--- src/rtl/reg_scoreboard_pkg.sv ---
// reg_scoreboard_pkg: shared sizes, resource layout and lane decoders for the hazard scoreboard.
package reg_scoreboard_pkg;
  localparam int CNT_W   = 2;
  localparam int NUM_GPR = 8;
  localparam int NUM_SEG = 8;
  localparam int NUM_MM  = 8;
  localparam int ID_W    = 3;
  localparam int FLG_ZF  = 0;
  localparam int FLG_AF  = 1;
  localparam int FLG_DF  = 2;
  localparam int FLG_CF  = 3;
  localparam int NUM_FLG = 4;
  localparam int GPR_LANES = NUM_GPR * 4;
  // Flat resource layout: GPR lanes, then seg, MM, flags, and the single memory counter on top.
  localparam int SEG_LO  = GPR_LANES;
  localparam int MM_LO   = SEG_LO + NUM_SEG;
  localparam int FLG_LO  = MM_LO + NUM_MM;
  localparam int MEM_BIT = FLG_LO + NUM_FLG;
  localparam int NUM_RES = MEM_BIT + 1;
  localparam logic [CNT_W-1:0] CNT_MAX = {CNT_W{1'b1}};

  function automatic logic [GPR_LANES-1:0] gpr_lanes(input logic en, input logic [ID_W-1:0] id,
                                                     input logic [3:0] strb);
    return en ? GPR_LANES'(strb) << {id, 2'b00} : '0;
  endfunction

  function automatic logic [NUM_SEG-1:0] onehot(input logic en, input logic [ID_W-1:0] id);
    return en ? NUM_SEG'(1) << id : '0;
  endfunction
endpackage

--- src/rtl/reg_scoreboard_counter.sv ---
// sb_counter: saturating pending-writer counter; clr wins, simultaneous inc and dec cancel.
module sb_counter import reg_scoreboard_pkg::*; (
  input  logic clk,
  input  logic rst_n,
  input  logic inc,
  input  logic dec,
  input  logic clr,
  output logic at_max,
  output logic nonzero,
  output logic underflow
);
  logic [CNT_W-1:0] cnt_q, cnt_d;
  assign at_max    = cnt_q == CNT_MAX;
  assign nonzero   = cnt_q != '0;
  assign underflow = dec & ~clr & ~nonzero;
  always_comb begin
    cnt_d = clr                      ? '0 :
            (inc & ~dec & ~at_max)   ? cnt_q + 1'b1 :
            (dec & ~inc & nonzero)   ? cnt_q - 1'b1 : cnt_q;
  end
  always_ff @(posedge clk or negedge rst_n) begin
    if (!rst_n) cnt_q <= '0;
    else        cnt_q <= cnt_d;
  end
endmodule

--- src/rtl/reg_scoreboard.sv ---
// reg_scoreboard: tracks in-flight writers per GPR lane/seg/MM/flag/memory and stalls register read on hazards.
module reg_scoreboard import reg_scoreboard_pkg::*; (
  input  logic            clk,
  input  logic            rst_n,
  input  logic            flush,
  input  logic            iss_valid,
  input  logic            iss_ld_reg1,
  input  logic            iss_ld_reg2,
  input  logic            iss_ld_reg3,
  input  logic [ID_W-1:0] iss_reg1_id,
  input  logic [ID_W-1:0] iss_reg2_id,
  input  logic [ID_W-1:0] iss_reg3_id,
  input  logic [3:0]      iss_reg1_strb,
  input  logic [3:0]      iss_reg2_strb,
  input  logic [3:0]      iss_reg3_strb,
  input  logic            iss_ld_seg,
  input  logic [ID_W-1:0] iss_seg_id,
  input  logic            iss_ld_mm,
  input  logic [ID_W-1:0] iss_mm_id,
  input  logic            iss_ld_mem,
  input  logic [3:0]      iss_ld_flag,
  input  logic            rd_reg1_en,
  input  logic            rd_reg2_en,
  input  logic [ID_W-1:0] rd_reg1_id,
  input  logic [ID_W-1:0] rd_reg2_id,
  input  logic [3:0]      rd_reg1_strb,
  input  logic [3:0]      rd_reg2_strb,
  input  logic            rd_seg_en,
  input  logic [ID_W-1:0] rd_seg_id,
  input  logic            rd_mm1_en,
  input  logic            rd_mm2_en,
  input  logic [ID_W-1:0] rd_mm1_id,
  input  logic [ID_W-1:0] rd_mm2_id,
  input  logic            rd_mem,
  input  logic [3:0]      rd_flag,
  input  logic            wb_valid,
  input  logic            wb_ld_reg1,
  input  logic            wb_ld_reg2,
  input  logic            wb_ld_reg3,
  input  logic [ID_W-1:0] wb_reg1_id,
  input  logic [ID_W-1:0] wb_reg2_id,
  input  logic [ID_W-1:0] wb_reg3_id,
  input  logic [3:0]      wb_reg1_strb,
  input  logic [3:0]      wb_reg2_strb,
  input  logic [3:0]      wb_reg3_strb,
  input  logic            wb_ld_seg,
  input  logic [ID_W-1:0] wb_seg_id,
  input  logic            wb_ld_mm,
  input  logic [ID_W-1:0] wb_mm_id,
  input  logic            wb_ld_mem,
  input  logic [3:0]      wb_ld_flag,
  output logic            stall,
  output logic            iss_ack,
  output logic            sb_err
);
  logic [NUM_RES-1:0] iss_vec, wb_vec, rd_vec, inc, dec, at_max, nonzero, underflow;
  logic               sb_err_q, sb_err_d;
  // Overlapping destinations OR together, so a lane hit twice moves by one.
  assign iss_vec = {iss_ld_mem, iss_ld_flag, onehot(iss_ld_mm, iss_mm_id), onehot(iss_ld_seg, iss_seg_id),
                    gpr_lanes(iss_ld_reg1, iss_reg1_id, iss_reg1_strb) |
                    gpr_lanes(iss_ld_reg2, iss_reg2_id, iss_reg2_strb) |
                    gpr_lanes(iss_ld_reg3, iss_reg3_id, iss_reg3_strb)};
  assign wb_vec  = {wb_ld_mem, wb_ld_flag, onehot(wb_ld_mm, wb_mm_id), onehot(wb_ld_seg, wb_seg_id),
                    gpr_lanes(wb_ld_reg1, wb_reg1_id, wb_reg1_strb) |
                    gpr_lanes(wb_ld_reg2, wb_reg2_id, wb_reg2_strb) |
                    gpr_lanes(wb_ld_reg3, wb_reg3_id, wb_reg3_strb)};
  assign rd_vec  = {rd_mem, rd_flag, onehot(rd_mm1_en, rd_mm1_id) | onehot(rd_mm2_en, rd_mm2_id),
                    onehot(rd_seg_en, rd_seg_id),
                    gpr_lanes(rd_reg1_en, rd_reg1_id, rd_reg1_strb) |
                    gpr_lanes(rd_reg2_en, rd_reg2_id, rd_reg2_strb)};
  assign stall   = (|(rd_vec & nonzero)) | (iss_valid & (|(iss_vec & at_max)));
  assign iss_ack = iss_valid & ~stall;
  assign inc     = iss_ack  ? iss_vec : '0;
  assign dec     = wb_valid ? wb_vec  : '0;
  assign sb_err  = sb_err_q;
  for (genvar i = 0; i < NUM_RES; i++) begin : g_cnt
    sb_counter u_cnt (
      .clk       (clk),
      .rst_n     (rst_n),
      .inc       (inc[i]),
      .dec       (dec[i]),
      .clr       (flush),
      .at_max    (at_max[i]),
      .nonzero   (nonzero[i]),
      .underflow (underflow[i])
    );
  end
  always_comb begin
    sb_err_d = sb_err_q | (|underflow);
  end
  always_ff @(posedge clk or negedge rst_n) begin
    if (!rst_n) sb_err_q <= 1'b0;
    else        sb_err_q <= sb_err_d;
  end
endmodule

--- config.mk ---
export PLATFORM = asap7
export DESIGN_NAME = reg_scoreboard
export DESIGN_NICKNAME = d
export VERILOG_FILES = /design/src/rtl/reg_scoreboard_pkg.sv /design/src/rtl/reg_scoreboard_counter.sv /design/src/rtl/reg_scoreboard.sv
export SDC_FILE = /design/constraint.sdc
export NUM_CORES = 1
export LEC_CHECK = 0
export BUFFER_PORTS_ARGS = -buffer_cell BUFx2_ASAP7_75t_R
export CORE_UTILIZATION = 45
export CORNER = WC
export DETAILED_ROUTE_END_ITERATION = 12
export SLEW_MARGIN = 20
export SYNTH_ARGS = -nofsm -noshare
export SYNTH_HDL_FRONTEND = slang
export SYNTH_SLANG_ARGS = --single-unit
--- constraint.sdc ---
# times in ps, capacitances in fF
create_clock -name clk -period 880 [get_ports clk]
set_input_delay 44 -clock clk [delete_from_list [all_inputs] [get_ports clk]]
set_output_delay 44 -clock clk [all_outputs]
set_load 5 [all_outputs]
--- asap7_excerpts/config.mk ---
# Excerpt of asap7/config.mk
# A value set with ?= is a default, which the design's own settings replace.
export DONT_USE_CELLS          = *x1p*_ASAP7* *xp*_ASAP7*
export DONT_USE_CELLS          += SDF* ICG*
export MIN_ROUTING_LAYER       ?= M2
export MIN_CLK_ROUTING_LAYER   ?= M4
export MAX_ROUTING_LAYER       ?= M7
--- asap7_excerpts/tech.lef ---
# Excerpt of asap7/lef/asap7_tech_1x_201209.lef
LAYER M2
  TYPE ROUTING ;
  DIRECTION HORIZONTAL ;
  WIDTH 0.018 ;
  PITCH 0.045 0.036 ;
END M2
LAYER M3
  TYPE ROUTING ;
  DIRECTION VERTICAL ;
  PITCH 0.036 ;
  WIDTH 0.018 ;
END M3
LAYER M4
  TYPE ROUTING ;
  DIRECTION HORIZONTAL ;
  PITCH 0.048 ;
  WIDTH 0.024 ;
END M4
LAYER M5
  TYPE ROUTING ;
  DIRECTION VERTICAL ;
  PITCH 0.048 ;
  WIDTH 0.024 ;
END M5
LAYER M6
  TYPE ROUTING ;
  DIRECTION HORIZONTAL ;
  PITCH 0.064 ;
  WIDTH 0.032 ;
END M6
LAYER M7
  TYPE ROUTING ;
  DIRECTION VERTICAL ;
  PITCH 0.064 ;
  WIDTH 0.032 ;
  TYPE ROUTING ;
  DIRECTION VERTICAL ;
END M7
# Excerpt of asap7/lef/asap7sc7p5t_28_R_1x_220121a.lef
SITE asap7sc7p5t
  CLASS CORE ;
  SIZE 0.054 BY 0.270 ;
END asap7sc7p5t
--- asap7_excerpts/setRC.tcl ---
# Excerpt of asap7/setRC.tcl
# Resistance in kohm and capacitance in fF, per um of wire. Final timing uses extracted values instead.
set_layer_rc -layer M2 -resistance 4.62311E-02 -capacitance 1.84542E-01
set_layer_rc -layer M3 -resistance 3.63251E-02 -capacitance 1.53955E-01
set_layer_rc -layer M4 -resistance 2.03083E-02 -capacitance 1.89434E-01
set_layer_rc -layer M5 -resistance 1.93005E-02 -capacitance 1.71593E-01
set_layer_rc -layer M6 -resistance 1.18619E-02 -capacitance 1.76146E-01
set_layer_rc -layer M7 -resistance 1.25311E-02 -capacitance 1.47030E-01
set_wire_rc -signal -resistance 3.23151E-02 -capacitance 1.73323E-01
set_wire_rc -clock -resistance 5.13971E-02 -capacitance 1.44549E-01
--- asap7_excerpts/cells.lib ---
/* Excerpt of the cell library that the flow read, with its values unchanged. Cells: for some kinds
   of gate, the type with the most instances after synthesis of run 1. It also covers part of the
   worst setup path after layout of run 1. Delay tables are given for some arcs of that path, cut to
   the rows and columns near its slews and loads. Where several tables fit an arc's edges, the
   slowest sets its delay; tables that set no delay on this path are left out. All files have the
   units and conditions of the first. Everything else is left out. */
/* asap7/lib/NLDM/asap7sc7p5t_AO_RVT_SS_nldm_211120.lib.gz */
library (asap7sc7p5t_AO_RVT_SS_nldm_211120) {
  delay_model : table_lookup;
  capacitive_load_unit (1,ff);
  leakage_power_unit : "1pW";
  time_unit : "1ps";
  voltage_unit : "1V";
  nom_temperature : 100;
  nom_voltage : 0.63;
  operating_conditions (PVT_0P63V_100C) {
    process : 1;
    temperature : 100;
    voltage : 0.63;
  }
  lu_table_template (delay_template_7x7_x1) {
    variable_1 : input_net_transition;
    variable_2 : total_output_net_capacitance;
  }
  cell (AO222x2_ASAP7_75t_R) {
    area : 0.17496;
    pin (Y) {
      direction : output;
      function : "(A1 * A2) + (B1 * B2) + (C1 * C2)";
      max_capacitance : 92.16;
      timing () {
        related_pin : "A2";
        timing_sense : positive_unate;
        timing_type : combinational;
        when : "(A1 * B1 * !B2 * C1 * !C2)";
        cell_fall (delay_template_7x7_x1) {
          index_1 ("20, 40");
          index_2 ("1.44, 2.88");
          values ( \
            "69.723, 76.6541", \
            "73.5841, 80.5168" \
          );
        }
      }
    }
    pin (A1) {
      direction : input;
      capacitance : 0.505873;
      rise_capacitance : 0.501948;
      fall_capacitance : 0.505873;
    }
    pin (A2) {
      direction : input;
      capacitance : 0.476042;
      rise_capacitance : 0.476042;
      fall_capacitance : 0.475;
    }
    pin (B1) {
      direction : input;
      capacitance : 0.502801;
      rise_capacitance : 0.49837;
      fall_capacitance : 0.502801;
    }
    pin (B2) {
      direction : input;
      capacitance : 0.460242;
      rise_capacitance : 0.460242;
      fall_capacitance : 0.458465;
    }
    pin (C1) {
      direction : input;
      capacitance : 0.547447;
      rise_capacitance : 0.547447;
      fall_capacitance : 0.546457;
    }
    pin (C2) {
      direction : input;
      capacitance : 0.504078;
      rise_capacitance : 0.504078;
      fall_capacitance : 0.498613;
    }
  }
}
/* asap7/lib/NLDM/asap7sc7p5t_INVBUF_RVT_SS_nldm_220122.lib.gz */
library (asap7sc7p5t_INVBUF_RVT_SS_nldm_211120) {
  lu_table_template (delay_template_7x7_x1) {
    variable_1 : input_net_transition;
    variable_2 : total_output_net_capacitance;
  }
  cell (BUFx6f_ASAP7_75t_R) {
    area : 0.1458;
    pin (Y) {
      direction : output;
      function : "A";
      max_capacitance : 184.32;
      timing () {
        related_pin : "A";
        timing_sense : positive_unate;
        timing_type : combinational;
        cell_rise (delay_template_7x7_x1) {
          index_1 ("40, 80, 160");
          index_2 ("5.76, 11.52");
          values ( \
            "36.4116, 43.1712", \
            "45.89, 52.7456", \
            "59.2984, 66.3618" \
          );
        }
      }
    }
    pin (A) {
      direction : input;
      capacitance : 1.11924;
      rise_capacitance : 1.11924;
      fall_capacitance : 1.11802;
    }
  }
  cell (INVx1_ASAP7_75t_R) {
    area : 0.04374;
    leakage_power () {
      value : 707.158;
    }
    pin (Y) {
      direction : output;
      function : "!A";
      max_capacitance : 46.08;
    }
    pin (A) {
      direction : input;
      capacitance : 0.578766;
      rise_capacitance : 0.578766;
      fall_capacitance : 0.578112;
    }
  }
}
/* asap7/lib/NLDM/asap7sc7p5t_SEQ_RVT_SS_nldm_220123.lib */
library (asap7sc7p5t_SEQ_RVT_SS_nldm_220123) {
  cell (DFFASRHQNx1_ASAP7_75t_R) {
    area : 0.37908;
    leakage_power () {
      value : 4004.39;
    }
    pin (QN) {
      direction : output;
      function : "IQN";
      max_capacitance : 46.08;
    }
    pin (CLK) {
      direction : input;
      capacitance : 0.433982;
      rise_capacitance : 0.433982;
      fall_capacitance : 0.433396;
    }
    pin (D) {
      direction : input;
      capacitance : 0.527811;
      rise_capacitance : 0.527811;
      fall_capacitance : 0.521693;
    }
    pin (RESETN) {
      direction : input;
      capacitance : 0.704025;
      rise_capacitance : 0.704025;
      fall_capacitance : 0.701066;
    }
    pin (SETN) {
      direction : input;
      capacitance : 1.02641;
      rise_capacitance : 1.02641;
      fall_capacitance : 1.0259;
    }
    ff (IQN,IQNN) {
      clear : "!SETN";
      clocked_on : "CLK";
      next_state : "!D";
      preset : "!RESETN";
    }
  }
}
/* asap7/lib/NLDM/asap7sc7p5t_SIMPLE_RVT_SS_nldm_211120.lib.gz */
library (asap7sc7p5t_SIMPLE_RVT_SS_nldm_211120) {
  lu_table_template (delay_template_7x7_x1) {
    variable_1 : input_net_transition;
    variable_2 : total_output_net_capacitance;
  }
  cell (AND3x1_ASAP7_75t_R) {
    area : 0.08748;
    leakage_power () {
      value : 1507.8;
    }
    pin (Y) {
      direction : output;
      function : "(A * B * C)";
      max_capacitance : 46.08;
    }
    pin (A) {
      direction : input;
      capacitance : 0.548668;
      rise_capacitance : 0.547046;
      fall_capacitance : 0.548668;
    }
    pin (B) {
      direction : input;
      capacitance : 0.511133;
      rise_capacitance : 0.511133;
      fall_capacitance : 0.501984;
    }
    pin (C) {
      direction : input;
      capacitance : 0.510343;
      rise_capacitance : 0.510343;
      fall_capacitance : 0.499426;
    }
  }
  cell (NAND2x1_ASAP7_75t_R) {
    area : 0.08748;
    pin (Y) {
      direction : output;
      function : "(!A) + (!B)";
      max_capacitance : 46.08;
      timing () {
        related_pin : "B";
        timing_sense : negative_unate;
        timing_type : combinational;
        cell_fall (delay_template_7x7_x1) {
          index_1 ("40, 80");
          index_2 ("1.44, 2.88");
          values ( \
            "22.6604, 30.5918", \
            "29.4689, 40.4363" \
          );
        }
      }
    }
    pin (A) {
      direction : input;
      capacitance : 0.924899;
      rise_capacitance : 0.924899;
      fall_capacitance : 0.89242;
    }
    pin (B) {
      direction : input;
      capacitance : 0.924444;
      rise_capacitance : 0.924352;
      fall_capacitance : 0.924444;
    }
  }
  cell (NOR3x1_ASAP7_75t_R) {
    area : 0.16038;
    pin (Y) {
      direction : output;
      function : "(!A * !B * !C)";
      max_capacitance : 46.08;
      timing () {
        related_pin : "A";
        timing_sense : negative_unate;
        timing_type : combinational;
        cell_rise (delay_template_7x7_x1) {
          index_1 ("20, 40, 80");
          index_2 ("1.44, 2.88");
          values ( \
            "22.2951, 31.8136", \
            "27.4077, 37.4939", \
            "33.4728, 46.7036" \
          );
        }
      }
    }
    pin (A) {
      direction : input;
      capacitance : 1.23665;
      rise_capacitance : 1.23665;
      fall_capacitance : 1.23195;
    }
    pin (B) {
      direction : input;
      capacitance : 1.19875;
      rise_capacitance : 1.16281;
      fall_capacitance : 1.19875;
    }
    pin (C) {
      direction : input;
      capacitance : 1.15363;
      rise_capacitance : 1.11065;
      fall_capacitance : 1.15363;
    }
  }
}
# The excerpt's cells in the synthesized netlist of run 1

Cells by type:

| cell             | count | area of all instances (µm²) |
|---|---|---|
| INVx1            | 155   | 6.780 |
| DFFASRHQNx1      | 107   | 40.562 |
| AND3x1           | 107   | 9.360 |
| NAND2x1          | 104   | 9.098 |
| NOR3x1           | 28    | 4.491 |
| BUFx6f           | 6     | 0.875 |
| AO222x2          | 3     | 0.525 |
| other types (38) | 1110  | 118.185 |
| total            | 1620  | 189.875 |

# Cell delays on the worst setup path of the routed design of run 1

Loads are pin plus wire capacitance. Wire resistance can move a delay away from a plain table lookup.

Path kind: reg2out
Clock arrival at the launching flip-flop: 106.8 ps

Arcs:

| cell        | timing arc | edges      | wire delay to the input (ps) | input slew (ps) | fanout | output load (fF) | arc delay (ps) | output arrival (ps) |
|---|---|---|---|---|---|---|---|---|
| DFFASRHQNx1 | CLK->QN    | rise->rise | 0.0                          | 47.1            | 6      | 4.78             | 126.1          | 232.9 |
| NAND2x1     | A->Y       | rise->fall | 0.3                          | 91.2            | 2      | 1.79             | 32.1           | 265.3 |
| AO222x2     | A2->Y      | fall->fall | 0.2                          | 38.1            | 1      | 0.55             | 68.9           | 334.4 |
| OR2x2       | B->Y       | fall->fall | 0.0                          | 20.3            | 1      | 1.85             | 40.2           | 374.7 |
| OR5x1       | E->Y       | fall->fall | 0.5                          | 20.0            | 1      | 0.68             | 73.3           | 448.5 |
| OR5x1       | D->Y       | fall->fall | 0.1                          | 25.1            | 5      | 4.25             | 100.0          | 548.6 |
| NOR3x1      | A->Y       | fall->rise | 0.6                          | 65.3            | 2      | 2.42             | 39.3           | 588.5 |
| NAND2x1     | B->Y       | rise->fall | 0.5                          | 56.7            | 2      | 1.96             | 28.7           | 617.8 |
| INVx1       | A->Y       | fall->rise | 0.2                          | 33.6            | 8      | 8.17             | 66.6           | 684.6 |
| BUFx6f      | A->Y       | rise->rise | 0.4                          | 127.5           | 9      | 8.97             | 57.0           | 742.0 |
| BUFx2       | A->Y       | rise->rise | 1.7                          | 32.5            | 1      | 5.13             | 46.7           | 790.4 |

Data arrival time: 790.9 ps
Data required time: 836.0 ps
Setup slack: 45.1 ps

==> out/results.txt, run 1 <==
clock skew: 8.829 ps
DP HPWL: 4896 µm
final setup vio count: 0
Critical R2R Capture: g_cnt[47].u_cnt.cnt_q[0]
Finished Layout Cells: 1,955
R2R cell count: 10
area growth from synthesis to layout: 8.247%
Synth top area share: 21.36%
crit end category: output pin
final worst-path cycle share: 94.88%
Distinct cells, synth: 45
via/cell ratio: 9.238
CTS Buf Count: 9
residual DRC count: 0
Detailed Routing Iterations Pass 1: 4
r2r startpoint: g_cnt[49].u_cnt.cnt_q[1]
Max-slew headroom: 24.78%
final core occ: 49.59%
core area: 414.4 µm²
I/O pins: 115
CP Max Fanout: 9
GR Overflow Total: 0
worst skew pair latency: 108 ps
Die Width: 22.54 µm
die height: 22.54 µm
Worst Path Required: 836 ps
Mean Syn Cell Area: 0.1172 µm²
run status: completed
crit path launch: g_cnt[49].u_cnt.cnt_q[1]
maximum VDD drop: 0.0009900 V
clk sinks: 107
Pwr Density: 1106 nW/µm²
Detailed Route WL: 6246 µm
Setup crit end: iss_ack
GPL Wtd Cong: 0.6888
area of the mapped netlist: 189.9 µm²
share of synthesized registers carrying an async set or reset: 100.0%
Iteration-0 DRC Markers: 566
Nets: 1,913
Worst Hold Class: in -> reg
routed vias: 18,061
register area share after synthesis: 21.36%
n_diodes: 0
Worst Setup Start Kind: flip-flop
Root Buffer: BUFx4
share of cells above drive strength 1: 29.75%
placed insts: 1,931
vias in the first global route: 15,371
WHS: 6.610 ps
WS Path Type: reg -> out
Slew @ Worst Pin: 240.7 ps
setup TNS: 0 ps
CTS tree: built
Primary FF master, synth: DFFASRHQNx1
synth top area cells: DFFASRHQNx1 (21%), OA21x2 (5.2%), AND3x1 (4.9%), NAND2x1 (4.8%), OR3x1 (4.7%)
IO Port Bufs: 114
YS warnings: 1
Std-Cell Rows: 75
CTS Buffer Depth: 2
maxcap violations: 0
Seq cells post-synth: 107
P_leak: 2461 nW
WL per Instance: 3.195 µm
RSZ-0062 raised after global routing: no
Max Slew Vio Count: 0
R2R setup slack: 58 ps
Post-CTS Setup Bufs: 0
minimum clock period: 834.9 ps
Tot GR Track Use: 14.49%
Syn Inst Count: 1,620
Fin. Hold Viols: 0
Filler Cell Count: 2,292
H-tree Lvls: 3
Crit path arrival time: 791 ps
Worst-path clk slew: 47 ps
Final ANT Viol Nets: 0
DIE AREA: 508.1 µm²
first-pass GRT wire length: 9073 µm
post-synth top area cell: DFFASRHQNx1
largest net degree at the start of global routing: 72
fmax: 1198 MHz
Initial Util: 45.82%
synth_stat cells, types with 27 or more instances:
master       number
AND2x2           81
AND3x1          107
AND4x1           47
AND5x1           29
AO21x1           90
AO32x1           45
AO33x2           27
AOI21x1          75
BUFx2            59
DFFASRHQNx1     107
INVx1           155
NAND2x1         104
NOR2x1           49
NOR3x1           28
OA211x2          63
OA21x2           96
OAI21x1          57
OR2x2            57
OR3x1           102
OR4x1            58
OR5x1            46
how the worst min path moves through the flow:
stage | slack (ps) | depth (start not counted) | to | start
global route | 0.1 | 4 | g_cnt[48].u_cnt.cnt_q[1] | iss_ld_flag[0]
floorplan | 16 | 0 | g_cnt[0].u_cnt.cnt_q[0] | rst_n
global placement | 66 | 1 | g_cnt[21].u_cnt.cnt_q[1] | rst_n
detailed placement | 66 | 1 | g_cnt[21].u_cnt.cnt_q[1] | rst_n
CTS | 0.1 | 2 | g_cnt[44].u_cnt.cnt_q[0] | flush
finish | 7 | 4 | g_cnt[50].u_cnt.cnt_q[1] | iss_ld_flag[2]
state kept, by name (all words and copies together) (netlist names):
signal             flops
sb_err                 1
g_cnt.u_cnt.cnt_q    106
power by group:
part | switching, mW | internal (mW) | total (mW)
clock network | 0.0379 | 0.0248 | 0.0628
logic | 0.0612 | 0.0335 | 0.0969
registers | 0.00306 | 0.0643 | 0.0675
cells in the final DEF, fill, tap and decap left out, types with 5 or more instances in the layout:
cell type      n
BUFx4          9
OR3x1        102
NAND2x1      104
NOR3x1        28
BUFx6f         5
AO31x2         5
OA22x2         8
XNOR2x2        5
AOI21x1       75
AND5x1        29
OA211x2       63
INVx1        154
AND4x1        47
AND3x1       107
AO33x2        27
OA21x2        96
OR5x1         46
AND2x2        81
AO22x1        10
NOR2x1        49
BUFx2        140
BUFx5          5
OAI21x1       57
AOI211x1      20
NAND3x1       20
TIEHIx1      107
DFFASRHQNx1  107
AO32x1        45
XOR2x2         6
AO21x1        90
OA33x2         7
OR2x2         57
OR4x1         58
cell families after synthesis:
| family | Yosys count | synth area share [%] |
|---|---|---|
| buf+inv | 244 | 7.433 |
| other cells | 1 | 0.02304 |
| compound gates | 525 | 32.53 |
| flops | 107 | 21.36 |
| simple gates | 732 | 37.73 |
| xor+xnor | 11 | 0.9291 |
what timing repair did:
| action | 4_1_cts | 5_1_grt |
|---|---|---|
| endpoints found under the setup margin | 0 | 0 |
| hold endpoints to repair | 36 | 13 |
| hold buffers | 3 | 2 |
final cells by class:
type | instances | area [µm²] | area share (%)
Multi-Input combinational cell | 1268 | 135.2 | 65.76
Sequential cell | 107 | 40.56 | 19.73
Timing Repair Buffer | 151 | 12.23 | 5.952
Inverter | 157 | 6.911 | 3.362
Tie cell | 107 | 4.680 | 2.277
Tap cell | 150 | 4.374 | 2.128
Clock buffer | 14 | 1.545 | 0.7519
Clock inverter | 1 | 0.07290 | 0.03547
worst max-delay path: stages (launching register included):
cell and delay, ps:
DFFASRHQNx1 126, NAND2x1 32, AO222x2 69, OR2x2 40
OR5x1 73, OR5x1 100, NOR3x1 39, NAND2x1 29
INVx1 67, BUFx6f 57, BUFx2 47
through the flow:
| stage | setup slack [ps] | total power, mW | area [µm²] |
|---|---|---|---|
| global route | 18.42 | 0.2349 | 205.5 |
| detailed placement | 72.31 | 0.1635 | 202.5 |
| global placement | 78.06 | 0.1631 | 202.5 |
| floorplan | 127.4 | 0.1391 | 194.5 |
| CTS | 40.87 | 0.2254 | 204.4 |
| finish | 45.09 | 0.2272 | 205.5 |
metal layers:
metal  up-vias  share of wire [%]  wire length (µm)  GRT usage, %
M6           0              0.048                 3             0
M1        6425                  -                 -             -
M2        9826                 33              2077         31.90
M5           6                4.2               265         3.987
M3        1591                 50              3151         30.61
M7           -                  0                 0             0
M4         213                 12               748         3.818
(Power assumes the default switching activity.)
==> run 2, diff against run 1 <==
CORE_ASPECT_RATIO = 1.4   (was default)
==> run 2 against run 1 <==
Combinational power decreased by 1%. Worst setup slack improved by 5.6 ps. Count of clock-buffer cells in the layout decreased by 2. Worst hold slack improved by 6.8 ps. Clock power increased by 25%. Core utilization decreased by 0.19 points. Largest cell class unchanged.
==> out/results.txt, run 2 (synthesis results as in run 1) <==
run status: completed
CTS Buffer Depth: 2
CP Max Fanout: 10
Max-slew headroom: 24.58%
Worst-path clk slew: 28 ps
GR Overflow Total: 0
CTS tree: built
share of cells above drive strength 1: 29.52%
Root Buffer: BUFx8
die height: 26.30 µm
Clock Power Share: 32.5%
CTS Buf Count: 9
M2 global-route usage: 29.91%
Pwr Density: 1177 nW/µm²
Switching Share: 44.08%
Reg power frac: 28.0%
vias in the first global route: 15,658
Worst Setup Start Kind: flip-flop
Global Route M3 Usage: 32.18%
area growth from synthesis to layout: 8.370%
Detailed Routing Iterations Pass 1: 4
Detailed Route WL: 6372 µm
IO Port Bufs: 114
maximum VDD drop: 0.0006815 V
Worst Hold Class: in -> reg
core area: 416.5 µm²
DIE AREA: 509.2 µm²
routed length on M3: 3296 µm
residual DRC count: 0
pre-CTS setup slack: 69.27 ps
clk sinks: 107
final setup vio count: 0
Comb pwr share: 39.5%
first-pass GRT wire length: 9191 µm
setup TNS: 0 ps
max reg flops: 106
worst skew pair latency: 89 ps
Sw Pwr: 0.1067 mW
GPL Wtd Cong: 0.7384
H-tree Lvls: 3
Max Slew Vio Count: 0
GR peak layer: M3
Die Width: 19.36 µm
placed cell area: 203.4 µm²
Initial Util: 45.58%
WL per Instance: 3.223 µm
Final ANT Viol Nets: 0
Tot GR Track Use: 14.86%
multi-input gate area in the final layout: 135.2 µm²
Biggest register: g_cnt.u_cnt.cnt_q
Worst Hold Path Cells: 2
Crit path arrival time: 785 ps
final instance area: 205.8 µm²
Nets: 1,907
Slew @ Worst Pin: 241.3 ps
final worst-path cycle share: 94.24%
WS Path Type: reg -> out
P_int: 0.1329 mW
sequential cell area: 40.56 µm²
largest net degree at the start of global routing: 69
P_leak: 2453 nW
R2R cell count: 11
Filler Cell Count: 2,349
n_diodes: 0
M4 wire length: 723 µm
WHS: 13.45 ps
maxcap violations: 0
clock skew: 8.235 ps
I/O pins: 115
Worst Path Required: 836 ps
Std-Cell Rows: 89
final core occ: 49.40%
crit end category: output pin
Iteration-0 DRC Markers: 420
DRT M2 WL: 1930 µm
commonest non-fill, non-tap cell in the layout: INVx1
minimum clock period: 829.3 ps
DP HPWL: 5101 µm
RSZ-0062 raised after global routing: no
via/cell ratio: 9.112
Fin. Hold Viols: 0
M4 Use GR: 3.452%
fmax: 1206 MHz
final worst slack: 50.68 ps
most frequent cells in the layout: INVx1 (154), BUFx2 (134), AND3x1 (107), DFFASRHQNx1 (107), TIEHIx1 (107)
routed vias: 18,015
==> run 2: final cells by class <==
type	count	share of cell area, %
Tap cell	178	2.522
Multi-Input combinational cell	1268	65.68
Tie cell	107	2.274
Clock buffer	12	0.9849
Inverter	157	3.359
Sequential cell	107	19.71
Timing Repair Buffer	145	5.335
Clock inverter	3	0.1275
==> run 2: worst paths after layout <==
check                                    startpoint                        to  slack (ps)
max in group asynchronous                     rst_n   g_cnt[6].u_cnt.cnt_q[0]         654
hold reg to reg                              sb_err                    sb_err         104
setup / recovery           g_cnt[42].u_cnt.cnt_q[0]                   iss_ack          51
setup reg to reg           g_cnt[42].u_cnt.cnt_q[0]   g_cnt[5].u_cnt.cnt_q[0]          70
min in group asynchronous                     rst_n  g_cnt[51].u_cnt.cnt_q[1]          16
hold / removal                                flush  g_cnt[42].u_cnt.cnt_q[1]          13
==> run 2: repair_timing <==
| action | CTS | global route |
|---|---|---|
| hold buffers | 1 | 0 |
| resized for setup | 0 | 0 |
| setup buffers | 0 | 0 |
| endpoints found under the hold margin | 29 | 0 |
==> run 2: layer usage <==
| metal | vias to the layer above | share of wire [%] |
|---|---|---|
| M1 | 6412 | - |
| M2 | 9911 | 30 |
| M3 | 1488 | 52 |
| M4 | 202 | 11 |
| M5 | 2 | 6.5 |
| M6 | 0 | 0.031 |
| M7 | - | 0 |
==> run 2: per-stage QoR <==
stage                     std cells  power [mW]
after global placement         1961      0.1631
final                          1977      0.2421
after CTS                      1977      0.2408
after detailed placement       1961      0.1635
after global routing           1977      0.2489
after floorplan                1726      0.1391
==> run 2: power by group through the flow <==
stage | clock, mW | combinational (mW) | sequential [mW]
2_1_floorplan | 0 | 0.0703 | 0.0688
3_3_place_gp | 0 | 0.0935 | 0.0696
3_5_place_dp | 0 | 0.0939 | 0.0696
4_1_cts | 0.0787 | 0.0942 | 0.0679
5_1_grt | 0.0821 | 0.0988 | 0.0680
6_report | 0.0786 | 0.0956 | 0.0679
==> run 2: worst max-delay path, stage by stage, from the launching register on <==
cell         delay, ps
DFFASRHQNx1        137
NAND2x2             32
OA211x2             54
OA211x2             50
OR4x1               65
OR5x1              102
NOR3x1              45
NAND2x1             36
INVx1               69
BUFx6f              57
BUFx2               47
